[config.mk]
export PLATFORM = ihp-sg13g2
export DESIGN_NAME = tx_response_scheduler
export DESIGN_NICKNAME = d
export VERILOG_FILES = /design/src/rtl/tx_sched_pkg.sv /design/src/rtl/result_capture_slot.sv /design/src/rtl/tx_response_scheduler.sv
export SDC_FILE = /design/constraint.sdc
export NUM_CORES = 1
export LEC_CHECK = 0
export ABC_CLOCK_PERIOD_IN_PS = 1800
export BUFFER_PORTS_ARGS = -buffer_cell sg13g2_buf_4
export CAP_MARGIN = 0
export CORE_MARGIN = 20
export CORE_UTILIZATION = 56
export CTS_CLUSTER_SIZE = 7
export DETAILED_ROUTE_END_ITERATION = 10
export MAX_ROUTING_LAYER = Metal4
export PLACE_DENSITY_LB_ADDON = 0.2
export SYNTH_ARGS = -nofsm -noshare
export SYNTH_HDL_FRONTEND = slang
export SYNTH_SLANG_ARGS = --single-unit
[constraint.sdc]
create_clock -name CLK -period 1.8 [get_ports CLK]
set_clock_uncertainty 0.2 [all_clocks]
set_input_delay 0.45 -clock CLK [delete_from_list [all_inputs] [get_ports CLK]]
set_output_delay 0.45 -clock CLK [all_outputs]
set_load 0.01 [all_outputs]
[src/rtl/tx_sched_pkg.sv]
// Shared definitions for the transmit response scheduler: FSM states, source IDs, default widths.
package tx_sched_pkg;

    localparam int unsigned DATA_WIDTH_DEF = 8;
    localparam int unsigned ALU_WIDTH_DEF  = 16;

    typedef enum logic [2:0] {
        IDLE    = 3'd0,
        SEND_B0 = 3'd1,
        WAIT_B0 = 3'd2,
        SEND_B1 = 3'd3,
        WAIT_B1 = 3'd4
    } state_t;

    typedef enum logic {
        SRC_RF  = 1'b0,
        SRC_ALU = 1'b1
    } src_t;

endpackage

[src/rtl/result_capture_slot.sv]
// One-entry capture slot: loads on a rising valid edge when empty, flags a drop when full.
module result_capture_slot #(
    parameter int unsigned WIDTH = 8
) (
    input  logic             CLK,
    input  logic             RST,
    input  logic             valid_i,
    input  logic [WIDTH-1:0] data_i,
    input  logic             clear_i,
    output logic             full_o,
    output logic             full_c_o,
    output logic [WIDTH-1:0] data_o,
    output logic             drop_c_o
);

    logic             prev_q;
    logic             full_q;
    logic             full_d;
    logic [WIDTH-1:0] data_q;
    logic [WIDTH-1:0] data_d;
    logic             load_c;

    // A load in the same cycle as a clear takes the slot over with the new data.
    always_comb begin
        load_c   = valid_i & ~prev_q;
        full_d   = full_q;
        data_d   = data_q;
        drop_c_o = 1'b0;
        if (load_c && (!full_q || clear_i)) begin
            full_d = 1'b1;
            data_d = data_i;
        end else begin
            if (load_c) begin
                drop_c_o = 1'b1;
            end
            if (clear_i) begin
                full_d = 1'b0;
            end
        end
    end

    always_ff @(posedge CLK or negedge RST) begin
        if (!RST) begin
            prev_q <= 1'b0;
            full_q <= 1'b0;
            data_q <= '0;
        end else begin
            prev_q <= valid_i;
            full_q <= full_d;
            data_q <= data_d;
        end
    end

    assign full_o   = full_q;
    assign full_c_o = full_d;
    assign data_o   = data_q;

endmodule

[src/rtl/tx_response_scheduler.sv]
// Arbitrates register-file and ALU results and serializes them byte-wise to the UART TX.
module tx_response_scheduler
    import tx_sched_pkg::*;
#(
    parameter int unsigned DATA_WIDTH = DATA_WIDTH_DEF,
    parameter int unsigned ALU_WIDTH  = ALU_WIDTH_DEF
) (
    input  logic                  CLK,
    input  logic                  RST,
    input  logic                  RdData_Valid,
    input  logic [DATA_WIDTH-1:0] RdData,
    input  logic                  ALU_OUT_Valid,
    input  logic [ALU_WIDTH-1:0]  ALU_OUT,
    input  logic                  TX_Busy,
    output logic [DATA_WIDTH-1:0] TX_P_Data,
    output logic                  TX_Data_Valid,
    output logic                  Sched_Busy,
    output logic                  Drop_Pulse
);

    logic                  rf_full, rf_full_c, rf_drop_c, rf_clr_c;
    logic                  alu_full, alu_full_c, alu_drop_c, alu_clr_c;
    logic [DATA_WIDTH-1:0] rf_data;
    logic [ALU_WIDTH-1:0]  alu_data;
    logic                  idle_next_c;
    src_t                  pick_c;

    state_t                state_q;
    src_t                  src_q;
    src_t                  last_q;
    logic                  armed_q;
    logic [DATA_WIDTH-1:0] tx_data_q;
    logic                  tx_valid_q;
    logic                  busy_q;
    logic                  drop_q;

    result_capture_slot #(.WIDTH(DATA_WIDTH)) u_rf_slot (
        .CLK      (CLK),
        .RST      (RST),
        .valid_i  (RdData_Valid),
        .data_i   (RdData),
        .clear_i  (rf_clr_c),
        .full_o   (rf_full),
        .full_c_o (rf_full_c),
        .data_o   (rf_data),
        .drop_c_o (rf_drop_c)
    );

    result_capture_slot #(.WIDTH(ALU_WIDTH)) u_alu_slot (
        .CLK      (CLK),
        .RST      (RST),
        .valid_i  (ALU_OUT_Valid),
        .data_i   (ALU_OUT),
        .clear_i  (alu_clr_c),
        .full_o   (alu_full),
        .full_c_o (alu_full_c),
        .data_o   (alu_data),
        .drop_c_o (alu_drop_c)
    );

    assign rf_clr_c    = (state_q == WAIT_B0) && (src_q == SRC_RF) && !TX_Busy;
    assign alu_clr_c   = (state_q == WAIT_B1) && !TX_Busy;
    assign idle_next_c = ((state_q == IDLE) && !(rf_full || alu_full)) || rf_clr_c || alu_clr_c;

    // Round-robin only matters when both slots compete; last_q tracks the contested winner.
    assign pick_c = (rf_full && alu_full) ? ((last_q == SRC_ALU) ? SRC_RF : SRC_ALU)
                                          : (rf_full ? SRC_RF : SRC_ALU);

    always_ff @(posedge CLK or negedge RST) begin
        if (!RST) begin
            state_q    <= IDLE;
            src_q      <= SRC_RF;
            last_q     <= SRC_ALU;
            armed_q    <= 1'b0;
            tx_data_q  <= '0;
            tx_valid_q <= 1'b0;
            busy_q     <= 1'b0;
            drop_q     <= 1'b0;
        end else begin
            drop_q <= rf_drop_c | alu_drop_c;
            busy_q <= rf_full_c | alu_full_c | !idle_next_c;
            // armed_q: TX_Busy seen low since entering SEND, so a high level is a fresh accept.
            case (state_q)
                IDLE: begin
                    if (rf_full || alu_full) begin
                        src_q      <= pick_c;
                        state_q    <= SEND_B0;
                        tx_valid_q <= 1'b1;
                        tx_data_q  <= (pick_c == SRC_RF) ? rf_data : alu_data[DATA_WIDTH-1:0];
                        armed_q    <= !TX_Busy;
                        if (rf_full && alu_full) begin
                            last_q <= pick_c;
                        end
                    end
                end
                SEND_B0: begin
                    if (TX_Busy && armed_q) begin
                        state_q    <= WAIT_B0;
                        tx_valid_q <= 1'b0;
                        tx_data_q  <= '0;
                    end else if (!TX_Busy) begin
                        armed_q <= 1'b1;
                    end
                end
                WAIT_B0: begin
                    if (!TX_Busy) begin
                        if (src_q == SRC_RF) begin
                            state_q <= IDLE;
                        end else begin
                            state_q    <= SEND_B1;
                            tx_valid_q <= 1'b1;
                            tx_data_q  <= alu_data[ALU_WIDTH-1:DATA_WIDTH];
                            armed_q    <= 1'b1;
                        end
                    end
                end
                SEND_B1: begin
                    if (TX_Busy && armed_q) begin
                        state_q    <= WAIT_B1;
                        tx_valid_q <= 1'b0;
                        tx_data_q  <= '0;
                    end else if (!TX_Busy) begin
                        armed_q <= 1'b1;
                    end
                end
                WAIT_B1: begin
                    if (!TX_Busy) begin
                        state_q <= IDLE;
                    end
                end
                default: begin
                    state_q    <= IDLE;
                    tx_valid_q <= 1'b0;
                    tx_data_q  <= '0;
                end
            endcase
        end
    end

    assign TX_P_Data     = tx_data_q;
    assign TX_Data_Valid = tx_valid_q;
    assign Sched_Busy    = busy_q;
    assign Drop_Pulse    = drop_q;

endmodule

# After elaboration in Yosys (flattened, before gate mapping)
# Index checks and enable logic that the tools add are counted.
dict set report op_classes {
  eq_ne 13
  muxes 33
  n_bitwise 9
  n_reduce_logical 26
}
# op count
set ops {}
lappend ops {{$mux 8} 5}
lappend ops {{$pmux 8 s4} 1}
lappend ops {{$mux 1} 18}
lappend ops {{$mux 3} 5}
lappend ops {{$pmux 3 s5} 1}
lappend ops {{$ne 2x2->1 const B} 7}
lappend ops {{$reduce_and 5->1} 2}
lappend ops {{$logic_and 1x1->1} 8}
lappend ops {{$eq 3x2->1 const B} 2}
lappend ops {{$reduce_and 6->1} 1}
lappend ops {{$logic_not 1->1} 5}
lappend ops {{$logic_or 1x1->1} 5}
lappend ops {{$ne 2x1->1 const B} 2}
lappend ops {{$not 1->1} 4}
lappend ops {{$pmux 1 s4} 1}
lappend ops {{$eq 3x1->1 const B} 1}
lappend ops {{$eq 3x3->1 const B} 1}
lappend ops {{$logic_not 3->1} 1}
lappend ops {{$or 1x1->1} 3}
lappend ops {{$pmux 1 s3} 1}
lappend ops {{$reduce_and 3->1} 1}
lappend ops {{$reduce_bool 3->1} 1}
lappend ops {{$and 1x1->1} 2}
lappend ops {{$mux 2} 1}
lappend ops {{other kinds (2)} 2}
dict set report totals {
  register_bits 45
  output_inout_bits 11
  elab_cells 95
}

# Depth between registers and ports, before layout
# Gate-level depths: netlist of the first run.
dict set report logic_depth {
  ltp_word 8
  mapped_depth 7
  depth_no_buf 4
}

# Cells and area by module
# From an unflattened synthesis of the first run, not the netlist that was laid out.
dict set report unflattened {
  hier_cells 167
  hier_area_um2 3820.6
}
# mod instances cells_each area_per_inst_um2 seq_area_each_um2
set modules_own_cells {}
lappend modules_own_cells {tx_response_scheduler 1 102 1808.5 832.8}
lappend modules_own_cells {{result_capture_slot (u_alu_slot)} 1 41 1302.7 881.8}
lappend modules_own_cells {{result_capture_slot (u_rf_slot)} 1 24 709.4 489.9}

# Worst setup path after synthesis of the first run
# No wires, ideal clock.
dict set report synth_path {
  path_kind {input-to-reg}
  from {in TX_Busy}
  to {reg u_alu_slot.data_q[0] (netlist: u_alu_slot.data_o[0])}
  setup_ns 0.122
  arrival_time_ns 1.097
  slack_ns 0.381
  path_stages 5
  n_path_buf 1
  path_cell_list {inv_1 > nand3_1 > a21oi_2 > buf_8 > mux2_1}
}
dict set report synth_via {
  elab_chain_len 4
}
# element line
set synth_rtl {}
lappend synth_rtl {{start, declared} tx_response_scheduler.sv:14} ;# input logic TX_Busy,
lappend synth_rtl {{$logic_not 1->1} -}
lappend synth_rtl {{$logic_and 1x1->1} tx_response_scheduler.sv:62} ;# assign alu_clr_c = (state_q == WAIT_B1) && !TX_Busy;
lappend synth_rtl {{$logic_or 1x1->1} result_capture_slot.sv:29} ;# if (load_c && (!full_q || clear_i)) begin
lappend synth_rtl {{$logic_and 1x1->1} result_capture_slot.sv:29}
lappend synth_rtl {{end signal, assigned} result_capture_slot.sv:50} ;# data_q <= data_d;
lappend synth_rtl {{end, declared} result_capture_slot.sv:19} ;# logic [WIDTH-1:0] data_q;
# No other way between the ends.
# A chain may end at the register's enable or synchronous reset.

# Worst setup path in the final report of the first run
dict set report layout_path {
  from {reg state_q[1]}
  to {reg tx_data_q[0] (netlist: TX_P_Data[0])}
}
dict set report layout_via {
  elab_chain_len 4
  elab_cells_between_ends 13
}
# element line
set layout_rtl {}
lappend layout_rtl {{start, declared} tx_response_scheduler.sv:28} ;# state_t state_q;
lappend layout_rtl {{start signal, assigned} tx_response_scheduler.sv:71} ;# state_q <= IDLE;
lappend layout_rtl {{start signal, assigned} tx_response_scheduler.sv:87} ;# state_q <= SEND_B0;
lappend layout_rtl {{start signal, assigned} tx_response_scheduler.sv:98} ;# state_q <= WAIT_B0;
lappend layout_rtl {{$eq 3x2->1 or $eq 3x1->1 (tied branches)} tx_response_scheduler.sv:83} ;# case (state_q)
lappend layout_rtl {{$reduce_or 2->1 (no line)} -}
lappend layout_rtl {{$ne 2x1->1 (no line)} -}
lappend layout_rtl {{$reduce_and 5->1 (no line)} -}
lappend layout_rtl {{end signal, assigned} tx_response_scheduler.sv:89} ;# tx_data_q <= (pick_c == SRC_RF) ? rf_data : alu_data[DATA_WIDTH-1:0];
lappend layout_rtl {{end signal, assigned} tx_response_scheduler.sv:112} ;# tx_data_q <= alu_data[ALU_WIDTH-1:DATA_WIDTH];
lappend layout_rtl {{end, declared} tx_response_scheduler.sv:32} ;# logic [DATA_WIDTH-1:0] tx_data_q;
# Several ways; a longest one is shown, not always the timed one.

==> results.tsv, run 1 <==
stage	metric	value	unit
status	run_status	finished, final reports clean	
logic_synthesis	syn_nets	222	
route	route.metal3.wl	3070	um
cells_and_area	drive_gt1_share	22.4	%
critical_path	crit_path_start_kind	flip-flop	
sta	worstMarginPinSlew	0.236	ns
cells_and_area	layout.cells.non_filler	254	
route	via_count	1619	
placed_design	gp_congestion	0.603	
placed_design	dp_cells	242	
clocking	root_buffer	buf_4	
clocking	clock_sinks	45	
min_path	hp-start	last_q	
floorplan	die_y	124	um
logic_synthesis	yosys_warnings	1	
floorplan	die_x	124	um
clocking	cts_tree	done	
critical_path	cp.arrival	1.44	ns
clocking	cts_setup_buffers	0	
placed_design	dp_hpwl	5590	um
grt	antenna_found_initial	0	
placed_design	port_buffers	39	
critical_path	crit_fanout	8	
power_and_ir_drop	p_leak	157	nW
logic_synthesis	synth_cell_types	29	
clocking	clk_pin_slew	0.04	ns
floorplan	ios	40	
grt	grt_pass1_wl	10800	um
job	maxCapViolCount	0	
critical_path	critical_path_class	flip-flop to flip-flop	
route	remaining_drc_errors	0	
route	final_antenna_net_count	0	
route	wl_metal4	169	um
min_path	min_path_type	flip-flop to flip-flop	
route	firstDrtPassIters	4	
floorplan	core-area	0.00667	mm^2
logic_synthesis	yosys_register_bits	45	
clocking	cts_hold_buf	0	
route	finalWirelength	6830	um
power_and_ir_drop	vdd_drop_max	7.67	mV
grt	grt_pass1_vias	1703	
critical_path	r2r_cells	6	
sta	max_freq	651	MHz
critical_path	r2r_start	state_q[1]	
grt	grt_max_degree	9	
critical_path	end_kind	flip-flop	
clocking	cts_resized	0	
min_path	hold_depth	1	
floorplan	die-area	0.0154	mm^2
cells_and_area	area_growth	16.7	%
min_path	hold_end	last_q	
logic_synthesis	syn_area	0.00397	mm^2
critical_path	cp.required	1.70	ns
floorplan	tap_cells	0	
logic_synthesis	yosysSeqAreaShare	55.5	%
sta	setup_viol	0	
route	drtIter0Drc	81	
clocking	clkLatencyLatePin	0.22	ns
route	routedWlPerCell	26.9	um
route	viasPerCell	6.37	
sta	rsz0062_at_grt	no	
sta	slew_headroom	90.6	%
sta	hold_viol	0	
logic_synthesis	netlist_instances	193	
grt	grt_usage	8.80	%
sta	finalCritPeriodShare	85.3	%
floorplan	rows	21	
clocking	cts_buffers	9	
critical_path	r2r-end	TX_P_Data[0]	
critical_path	reg2reg_slack	0.26	ns
sta	drv_fanout	0	
placed_design	dp_slack	0.117	ns
sta	worst_slack	0.265	ns
sta	slew_viol_final	0	
cells_and_area	antenna_cells	0	
grt	overflow	0	
power_and_ir_drop	p_per_area	766	mW/mm^2
logic_synthesis	avgSynthCellArea	20.6	um^2
sta	min_period	1.54	ns
floorplan	initial_core_util	59.5	%
sta	tns	0	ns
clocking	clk_path_buf_depth	2	
clocking	htreeDepth	3	
cells_and_area	nets	282	
route	drt-metal2-wl	3590	um
[critical path, cell delays in order, from the launching register on]
cell      delay, ns
dfrbpq_1       0.24
buf_1          0.17
nor3_1         0.07
o21ai_1        0.13
nand4_1        0.18
buf_1          0.22
mux2_1         0.19
[final cells by class]
cell class	count	area, um^2
flip-flops and latches	45	2200
multi-input cells	122	1480
clock inverters	3	16.3
inverters	14	76.2
fillers	320	2030
clock buffers	9	131
repair buffers	61	728
[stage by stage]
| stage | util [%] | total power [mW] | area [um^2] | hold WS [ns] |
|---|---|---|---|---|
| detailed placement | 67.3 | 3.17 | 4490 | 0.105 |
| global placement | 67.3 | 3.12 | 4490 | 0.0920 |
| CTS | 69.5 | 3.57 | 4630 | 0.110 |
| global route | 69.5 | 3.73 | 4630 | 0.0941 |
| floorplan | - | 2.93 | 3970 | 0.0771 |
| finish | 69.5 | 3.55 | 4630 | 0.110 |
[cells in the final DEF, fill, tap and decap left out]
master	count
mux2_2	3
a21oi_1	12
o21ai_1	14
or2_1	2
nand3_1	5
nor2_2	2
a21o_1	1
mux2_1	29
buf_4	48
a22oi_1	1
a21oi_2	2
nor2b_1	2
nand3b_1	2
buf_1	21
dfrbpq_1	45
a221oi_1	9
nand2b_1	3
or4_1	1
nand4_1	4
inv_1	17
nor3_1	3
nor2_1	3
nand2b_2	1
xnor2_1	1
nand2_1	10
buf_2	1
and2_1	12
[per-layer routing]
layer / GRT usage (%) / share of wire (%)
Metal2: 15.8 / 53
Metal3: 10.1 / 45
Metal4: 0.121 / 2.5
Metal5: - / 0
[kinds of logic after synthesis]
logic type	after synthesis	synth area share (%)
xor+xnor	1	0.366
simple gates	50	11.6
buf+inv	26	7.22
mux	32	14.8
compound gates	39	10.6
flops	45	55.5
[worst max-delay path by stage]
stage               start                   end  slack, ns  cells after the start
2_1_floorplan     TX_Busy  u_alu_slot.data_o[0]       0.38                      5
3_3_place_gp      TX_Busy          TX_P_Data[4]       0.20                      6
3_5_place_dp      TX_Busy  u_alu_slot.data_o[3]       0.12                      6
4_1_cts        state_q[1]          TX_P_Data[0]       0.27                      6
5_1_grt        state_q[1]          TX_P_Data[0]       0.18                      6
6_report       state_q[1]          TX_P_Data[0]       0.26                      6
[power by group]
group / internal [mW] / switching (mW) / total [mW]
clock: 0.188 / 0.205 / 0.393
combinational: 0.579 / 0.476 / 1.06
sequential: 1.91 / 0.185 / 2.10
[flip-flops by register name (all words and copies together) (netlist names)]
| signal | count |
|---|---|
| u_rf_slot.full_o | 1 |
| u_rf_slot.prev_q | 1 |
| state_q | 3 |
| TX_P_Data | 8 |
| armed_q | 1 |
| u_alu_slot.full_o | 1 |
| u_rf_slot.data_o | 8 |
| last_q | 1 |
| TX_Data_Valid | 1 |
| src_q | 1 |
| Sched_Busy | 1 |
| u_alu_slot.prev_q | 1 |
| u_alu_slot.data_o | 16 |
| Drop_Pulse | 1 |
[cells in the mapped netlist (all sizes together)]
| library cell | count | area (um^2) |
|---|---|---|
| nand3b | 2 | 25.4 |
| nand2 | 10 | 72.6 |
| nor2b | 2 | 18.1 |
| a21o | 1 | 12.7 |
| dfrbpq | 45 | 2200 |
| a22oi | 1 | 10.8 |
| or2 | 2 | 18.1 |
| nand4 | 4 | 43.5 |
| a21oi | 14 | 138 |
| inv | 14 | 76.2 |
| xnor2 | 1 | 14.5 |
| o21ai | 14 | 127 |
| mux2 | 32 | 586 |
| nor3 | 3 | 27.2 |
| nor2 | 5 | 43.5 |
| and2 | 12 | 109 |
| nand2b | 4 | 41.7 |
| buf | 12 | 210 |
| a221oi | 9 | 131 |
| or4 | 1 | 14.5 |
| nand3 | 5 | 45.4 |
Power figures use the tool's default switching activity.
==> inputs of run 2 (changes only) <==
CORE_UTILIZATION = 50   (was 56)
==> run 2 against run 1 <==
  * Wire length is 0.50% higher
  * Power up 0.40%
  * Non-clock buffer count rose by 2
  * Global-route usage is 0.30 points lower
  * Worst setup slack better by 0.084 ns
  * Sequential power barely moved
  * Die area rose by 8.1%
  * Via count fell by 3.6%
  * First-iteration DRC count up 54%
  * Maximum frequency is 5.8% higher
  * Largest cell class unchanged
  * Largest power group unchanged
==> results.tsv, run 2 (synthesis gave the netlist of run 1 again) <==
stage	metric	value	unit
critical_path	cp.required	1.71	ns
critical_path	cp_num_buf_inv	3	
clocking	cts_tree	done	
route	routedWlPerCell	26.8	um
placed_design	dp_hpwl	5540	um
floorplan	core-area	0.00738	mm^2
sta	finalCritPeriodShare	80.7	%
placed_design	gp_congestion	0.632	
floorplan	tap_cells	0	
critical_path	path_cells	buf_4 > inv_1 > nand3_1 > a21oi_2 > buf_2 > mux2_2	
cells_and_area	seq_area	0.00220	mm^2
grt	grt_usage	8.50	%
cells_and_area	antenna_cells	0	
route	via_count	1560	
sta	setup_viol	0	
cells_and_area	largest_reg_flops	16	
floorplan	ios	40	
cells_and_area	area_growth	17.2	%
min_path	min_path_type	flip-flop to flip-flop	
clocking	clock_sinks	45	
floorplan	initial_core_util	53.8	%
clocking	cts_buffers	9	
grt	grt_pass1_vias	1660	
cells_and_area	fin_area	0.00465	mm^2
cells_and_area	fillers	382	
cells_and_area	multi_input_area	0.00148	mm^2
sta	tns	0	ns
route	wl_metal4	172	um
critical_path	cp.arrival	1.36	ns
sta	worstMarginPinSlew	0.239	ns
clocking	cts_hold_buf	0	
route	final_antenna_net_count	0	
route	remaining_drc_errors	0	
grt	overflow	0	
power_and_ir_drop	p_per_area	766	mW/mm^2
sta	max_freq	689	MHz
cells_and_area	drive_gt1_share	23.0	%
sta	rsz0062_at_grt	no	
clocking	root_buffer	buf_4	
clocking	clk_path_buf_depth	2	
grt	grt_pass1_wl	11000	um
sta	drv_fanout	0	
power_and_ir_drop	finalPower	3.56	mW
floorplan	die_x	129	um
route	firstDrtPassIters	4	
clocking	clkLatencyLatePin	0.23	ns
critical_path	crit_slowest_cell	a21oi_2	
grt	grt_max_degree	9	
grt	antenna_found_initial	0	
clocking	cts_setup_buffers	0	
route	drt-metal2-wl	3910	um
status	run_status	finished, final reports clean	
floorplan	die_y	129	um
route	drtIter0Drc	125	
critical_path	crit_path_start_kind	input pin	
power_and_ir_drop	p_leak	199	nW
sta	hold_viol	0	
job	maxCapViolCount	0	
route	route.metal3.wl	2780	um
clocking	htreeDepth	3	
floorplan	die-area	0.0167	mm^2
critical_path	critPathMaxStageDelay	0.23	ns
sta	slew_viol_final	0	
clocking	clk_pin_slew	0.04	ns
critical_path	crit_fanout	8	
placed_design	port_buffers	39	
placed_design	placed_area	0.00451	mm^2
critical_path	cp_top_family	buffers and inverters	
cells_and_area	fin_util	63.0	%
route	viasPerCell	6.09	
route	finalWirelength	6860	um
critical_path	end_kind	flip-flop	
cells_and_area	final_cell_mix	buf_4, dfrbpq_1, mux2_1, buf_1, inv_1	
cells_and_area	nets	284	
sta	min_period	1.45	ns
sta	slew_headroom	90.5	%
floorplan	rows	22	
cells_and_area	final_common_cell	buf_4	
critical_path	critical_path_class	input pin to flip-flop	
clocking	cts_resized	0	
power_and_ir_drop	vdd_drop_max	4.36	mV
run 2: cell count changes in the layout (fill, tap and decap cells not counted):
cell	previous run	this run
buf_2	1	3
run 2: per-stage QoR:
stage	worst slack [ns]	hold WS, ns	std cells
3_5_place_dp	0.112	0.103	244
4_1_cts	0.350	0.107	256
5_1_grt	0.238	0.0887	256
3_3_place_gp	0.132	0.0959	244
2_1_floorplan	0.381	0.0771	193
6_report	0.348	0.113	256
run 2: final timing paths:
check	from	to	slack [ns]	depth (start not counted)
worst max-delay path	TX_Busy	u_alu_slot.data_o[4]	0.35	6
worst min-delay path	last_q	last_q	0.11	1
worst max register to register	state_q[1]	TX_P_Data[1]	0.35	6
worst min register to register	last_q	last_q	0.11	1
max in group asynchronous	RST	TX_P_Data[2]	0.73	3
min in group asynchronous	RST	u_alu_slot.data_o[5]	0.22	1
run 2: routing by layer:
| metal | vias up | share of wire (%) | global-route usage [%] |
|---|---|---|---|
| Metal2 | 682 | 57 | 16.2 |
| Metal5 | - | 0 | - |
| Metal3 | 39 | 41 | 9.00 |
| Metal4 | 0 | 2.5 | 0.0860 |
| Metal1 | 839 | - | - |
run 2: where the power goes:
part / switching, mW / total, mW / internal (mW)
clock: 0.208 / 0.397 / 0.188
combinational: 0.496 / 1.08 / 0.585
sequential: 0.171 / 2.09 / 1.91
run 2: cell type report:
| type | instances | area share [%] |
|---|---|---|
| Clock inverter | 3 | 0.351 |
| Inverter | 14 | 1.64 |
| Timing Repair Buffer | 63 | 16.0 |
| Sequential cell | 45 | 47.4 |
| Clock buffer | 9 | 2.81 |
| Multi-Input combinational cell | 122 | 31.8 |
==> inputs of run 3 (changes only) <==
ABC_CLOCK_PERIOD_IN_PS = 1400   (was 1800)
clock period = 1.4 ns   (was 1.8 ns; I/O delays follow)
==> run 3 against run 2 <==
  * Final cell count is 3.1% higher
  * Flip-flop and latch count stayed put
  * Non-clock buffer count is 8 higher
  * Clock-buffer cell count stayed put
  * Via count is 3.3% higher
  * Register-to-register slack worse by 0.30 ns
  * Critical path type is now flip-flop to flip-flop
==> results.tsv, run 3 (synthesis gave the netlist of run 1 again) <==
stage	metric	value	unit
status	run_status	finished, final reports clean	
sta	drv_fanout	0	
clocking	cts_tree	done	
cells_and_area	final_common_cell	buf_4	
critical_path	crit_path_start_kind	flip-flop	
route	via_count	1612	
grt	grt_usage	8.78	%
cells_and_area	drive_gt1_share	24.2	%
power_and_ir_drop	vdd_drop_max	6.86	mV
sta	min_period	1.35	ns
floorplan	ios	40	
floorplan	die_x	129	um
floorplan	core-area	0.00738	mm^2
grt	grt_max_degree	9	
route	firstDrtPassIters	4	
clocking	clk_pin_slew	0.05	ns
placed_design	dp_slack	-0.0201	ns
cells_and_area	nets	292	
critical_path	cp.arrival	1.27	ns
job	maxCapViolCount	0	
clocking	htreeDepth	3	
sta	hold_viol	0	
clocking	cts_resized	0	
placed_design	gp_congestion	0.635	
clocking	clk_path_buf_depth	2	
cells_and_area	final_cell_mix	buf_4, dfrbpq_1, mux2_1, buf_1, inv_1	
sta	slew_headroom	90.5	%
grt	overflow	0	
power_and_ir_drop	p_per_area	967	mW/mm^2
floorplan	initial_core_util	53.8	%
grt	antenna_found_initial	0	
placed_design	port_buffers	39	
critical_path	end_kind	flip-flop	
critical_path	critical_path_class	flip-flop to flip-flop	
floorplan	rows	22	
sta	finalCritPeriodShare	96.3	%
cells_and_area	area_growth	20.6	%
cells_and_area	largest_reg_flops	16	
route	viasPerCell	6.11	
cells_and_area	seq_area	0.00220	mm^2
grt	grt_pass1_vias	1732	
clocking	clkLatencyLatePin	0.23	ns
grt	grt_pass1_wl	11200	um
clocking	cts_buffers	9	
power_and_ir_drop	p_leak	197	nW
floorplan	tap_cells	0	
cells_and_area	multi_input_area	0.00148	mm^2
critical_path	cp.required	1.32	ns
placed_design	placed_area	0.00461	mm^2
sta	tns	0	ns
placed_design	dp_hpwl	5630	um
floorplan	die_y	129	um
route	remaining_drc_errors	0	
sta	setup_viol	0	
route	finalWirelength	7140	um
clocking	cts_hold_buf	2	
clocking	clock_sinks	45	
cells_and_area	fin_area	0.00479	mm^2
cells_and_area	antenna_cells	0	
clocking	cts_setup_buffers	0	
critical_path	crit_fanout	8	
route	drtIter0Drc	97	
clocking	root_buffer	buf_4	
route	final_antenna_net_count	0	
sta	worstMarginPinSlew	0.239	ns
power_and_ir_drop	finalPower	4.63	mW
sta	slew_viol_final	0	
cells_and_area	fillers	362	
sta	worst_slack	0.0521	ns
sta	max_freq	742	MHz
sta	rsz0062_at_grt	no	
min_path	min_path_type	input pin to flip-flop	
route	routedWlPerCell	27.0	um
floorplan	die-area	0.0167	mm^2
==> run 3: power by group <==
part	internal [mW]	total [mW]	switching [mW]
combinational	0.788	1.41	0.627
clock	0.242	0.519	0.276
sequential	2.46	2.70	0.236
==> run 3: path summary, 6_finish.rpt <==
kind	from	to	slack (ns)	cells past startpoint
hold / removal	ALU_OUT[1]	u_alu_slot.data_o[1]	0.10	2
min in group asynchronous	RST	u_alu_slot.data_o[1]	0.12	1
setup / recovery	state_q[1]	TX_P_Data[4]	0.05	5
max in group asynchronous	RST	state_q[0]	0.58	2
hold reg to reg	TX_Data_Valid	TX_Data_Valid	0.11	1
setup reg to reg	state_q[1]	TX_P_Data[4]	0.05	5
==> run 3: per-stage QoR <==
stage / hold slack [ns] / cells / utilization (%)
after detailed placement: 0.105 / 250 / 62.4
after global placement: 0.0937 / 250 / 62.4
final: 0.102 / 264 / 64.8
after CTS: 0.0912 / 264 / 64.8
after global routing: 0.0806 / 264 / 64.8
after floorplan: 0.0771 / 193 / -
==> run 3: final cells by class <==
class                           instances  area share, %
Clock buffer                            9           2.73
Clock inverter                          3          0.341
Inverter                               14           1.59
Multi-Input combinational cell        122           30.9
Sequential cell                        45           46.1
Timing Repair Buffer                   71           18.4
==> run 3: critical path, stage by stage, from the launching register on <==
cell,delay (ns)
dfrbpq_1,0.24
buf_2,0.15
buf_1,0.14
buf_1,0.13
a221oi_1,0.23
mux2_1,0.15
==> run 3: per-layer routing <==
metal / up-vias / global-route usage, % / wire (um)
Metal1: 854 / - / -
Metal2: 730 / 16.9 / 4140
Metal3: 28 / 9.22 / 2840
Metal4: 0 / 0.0860 / 154
Metal5: - / - / 0
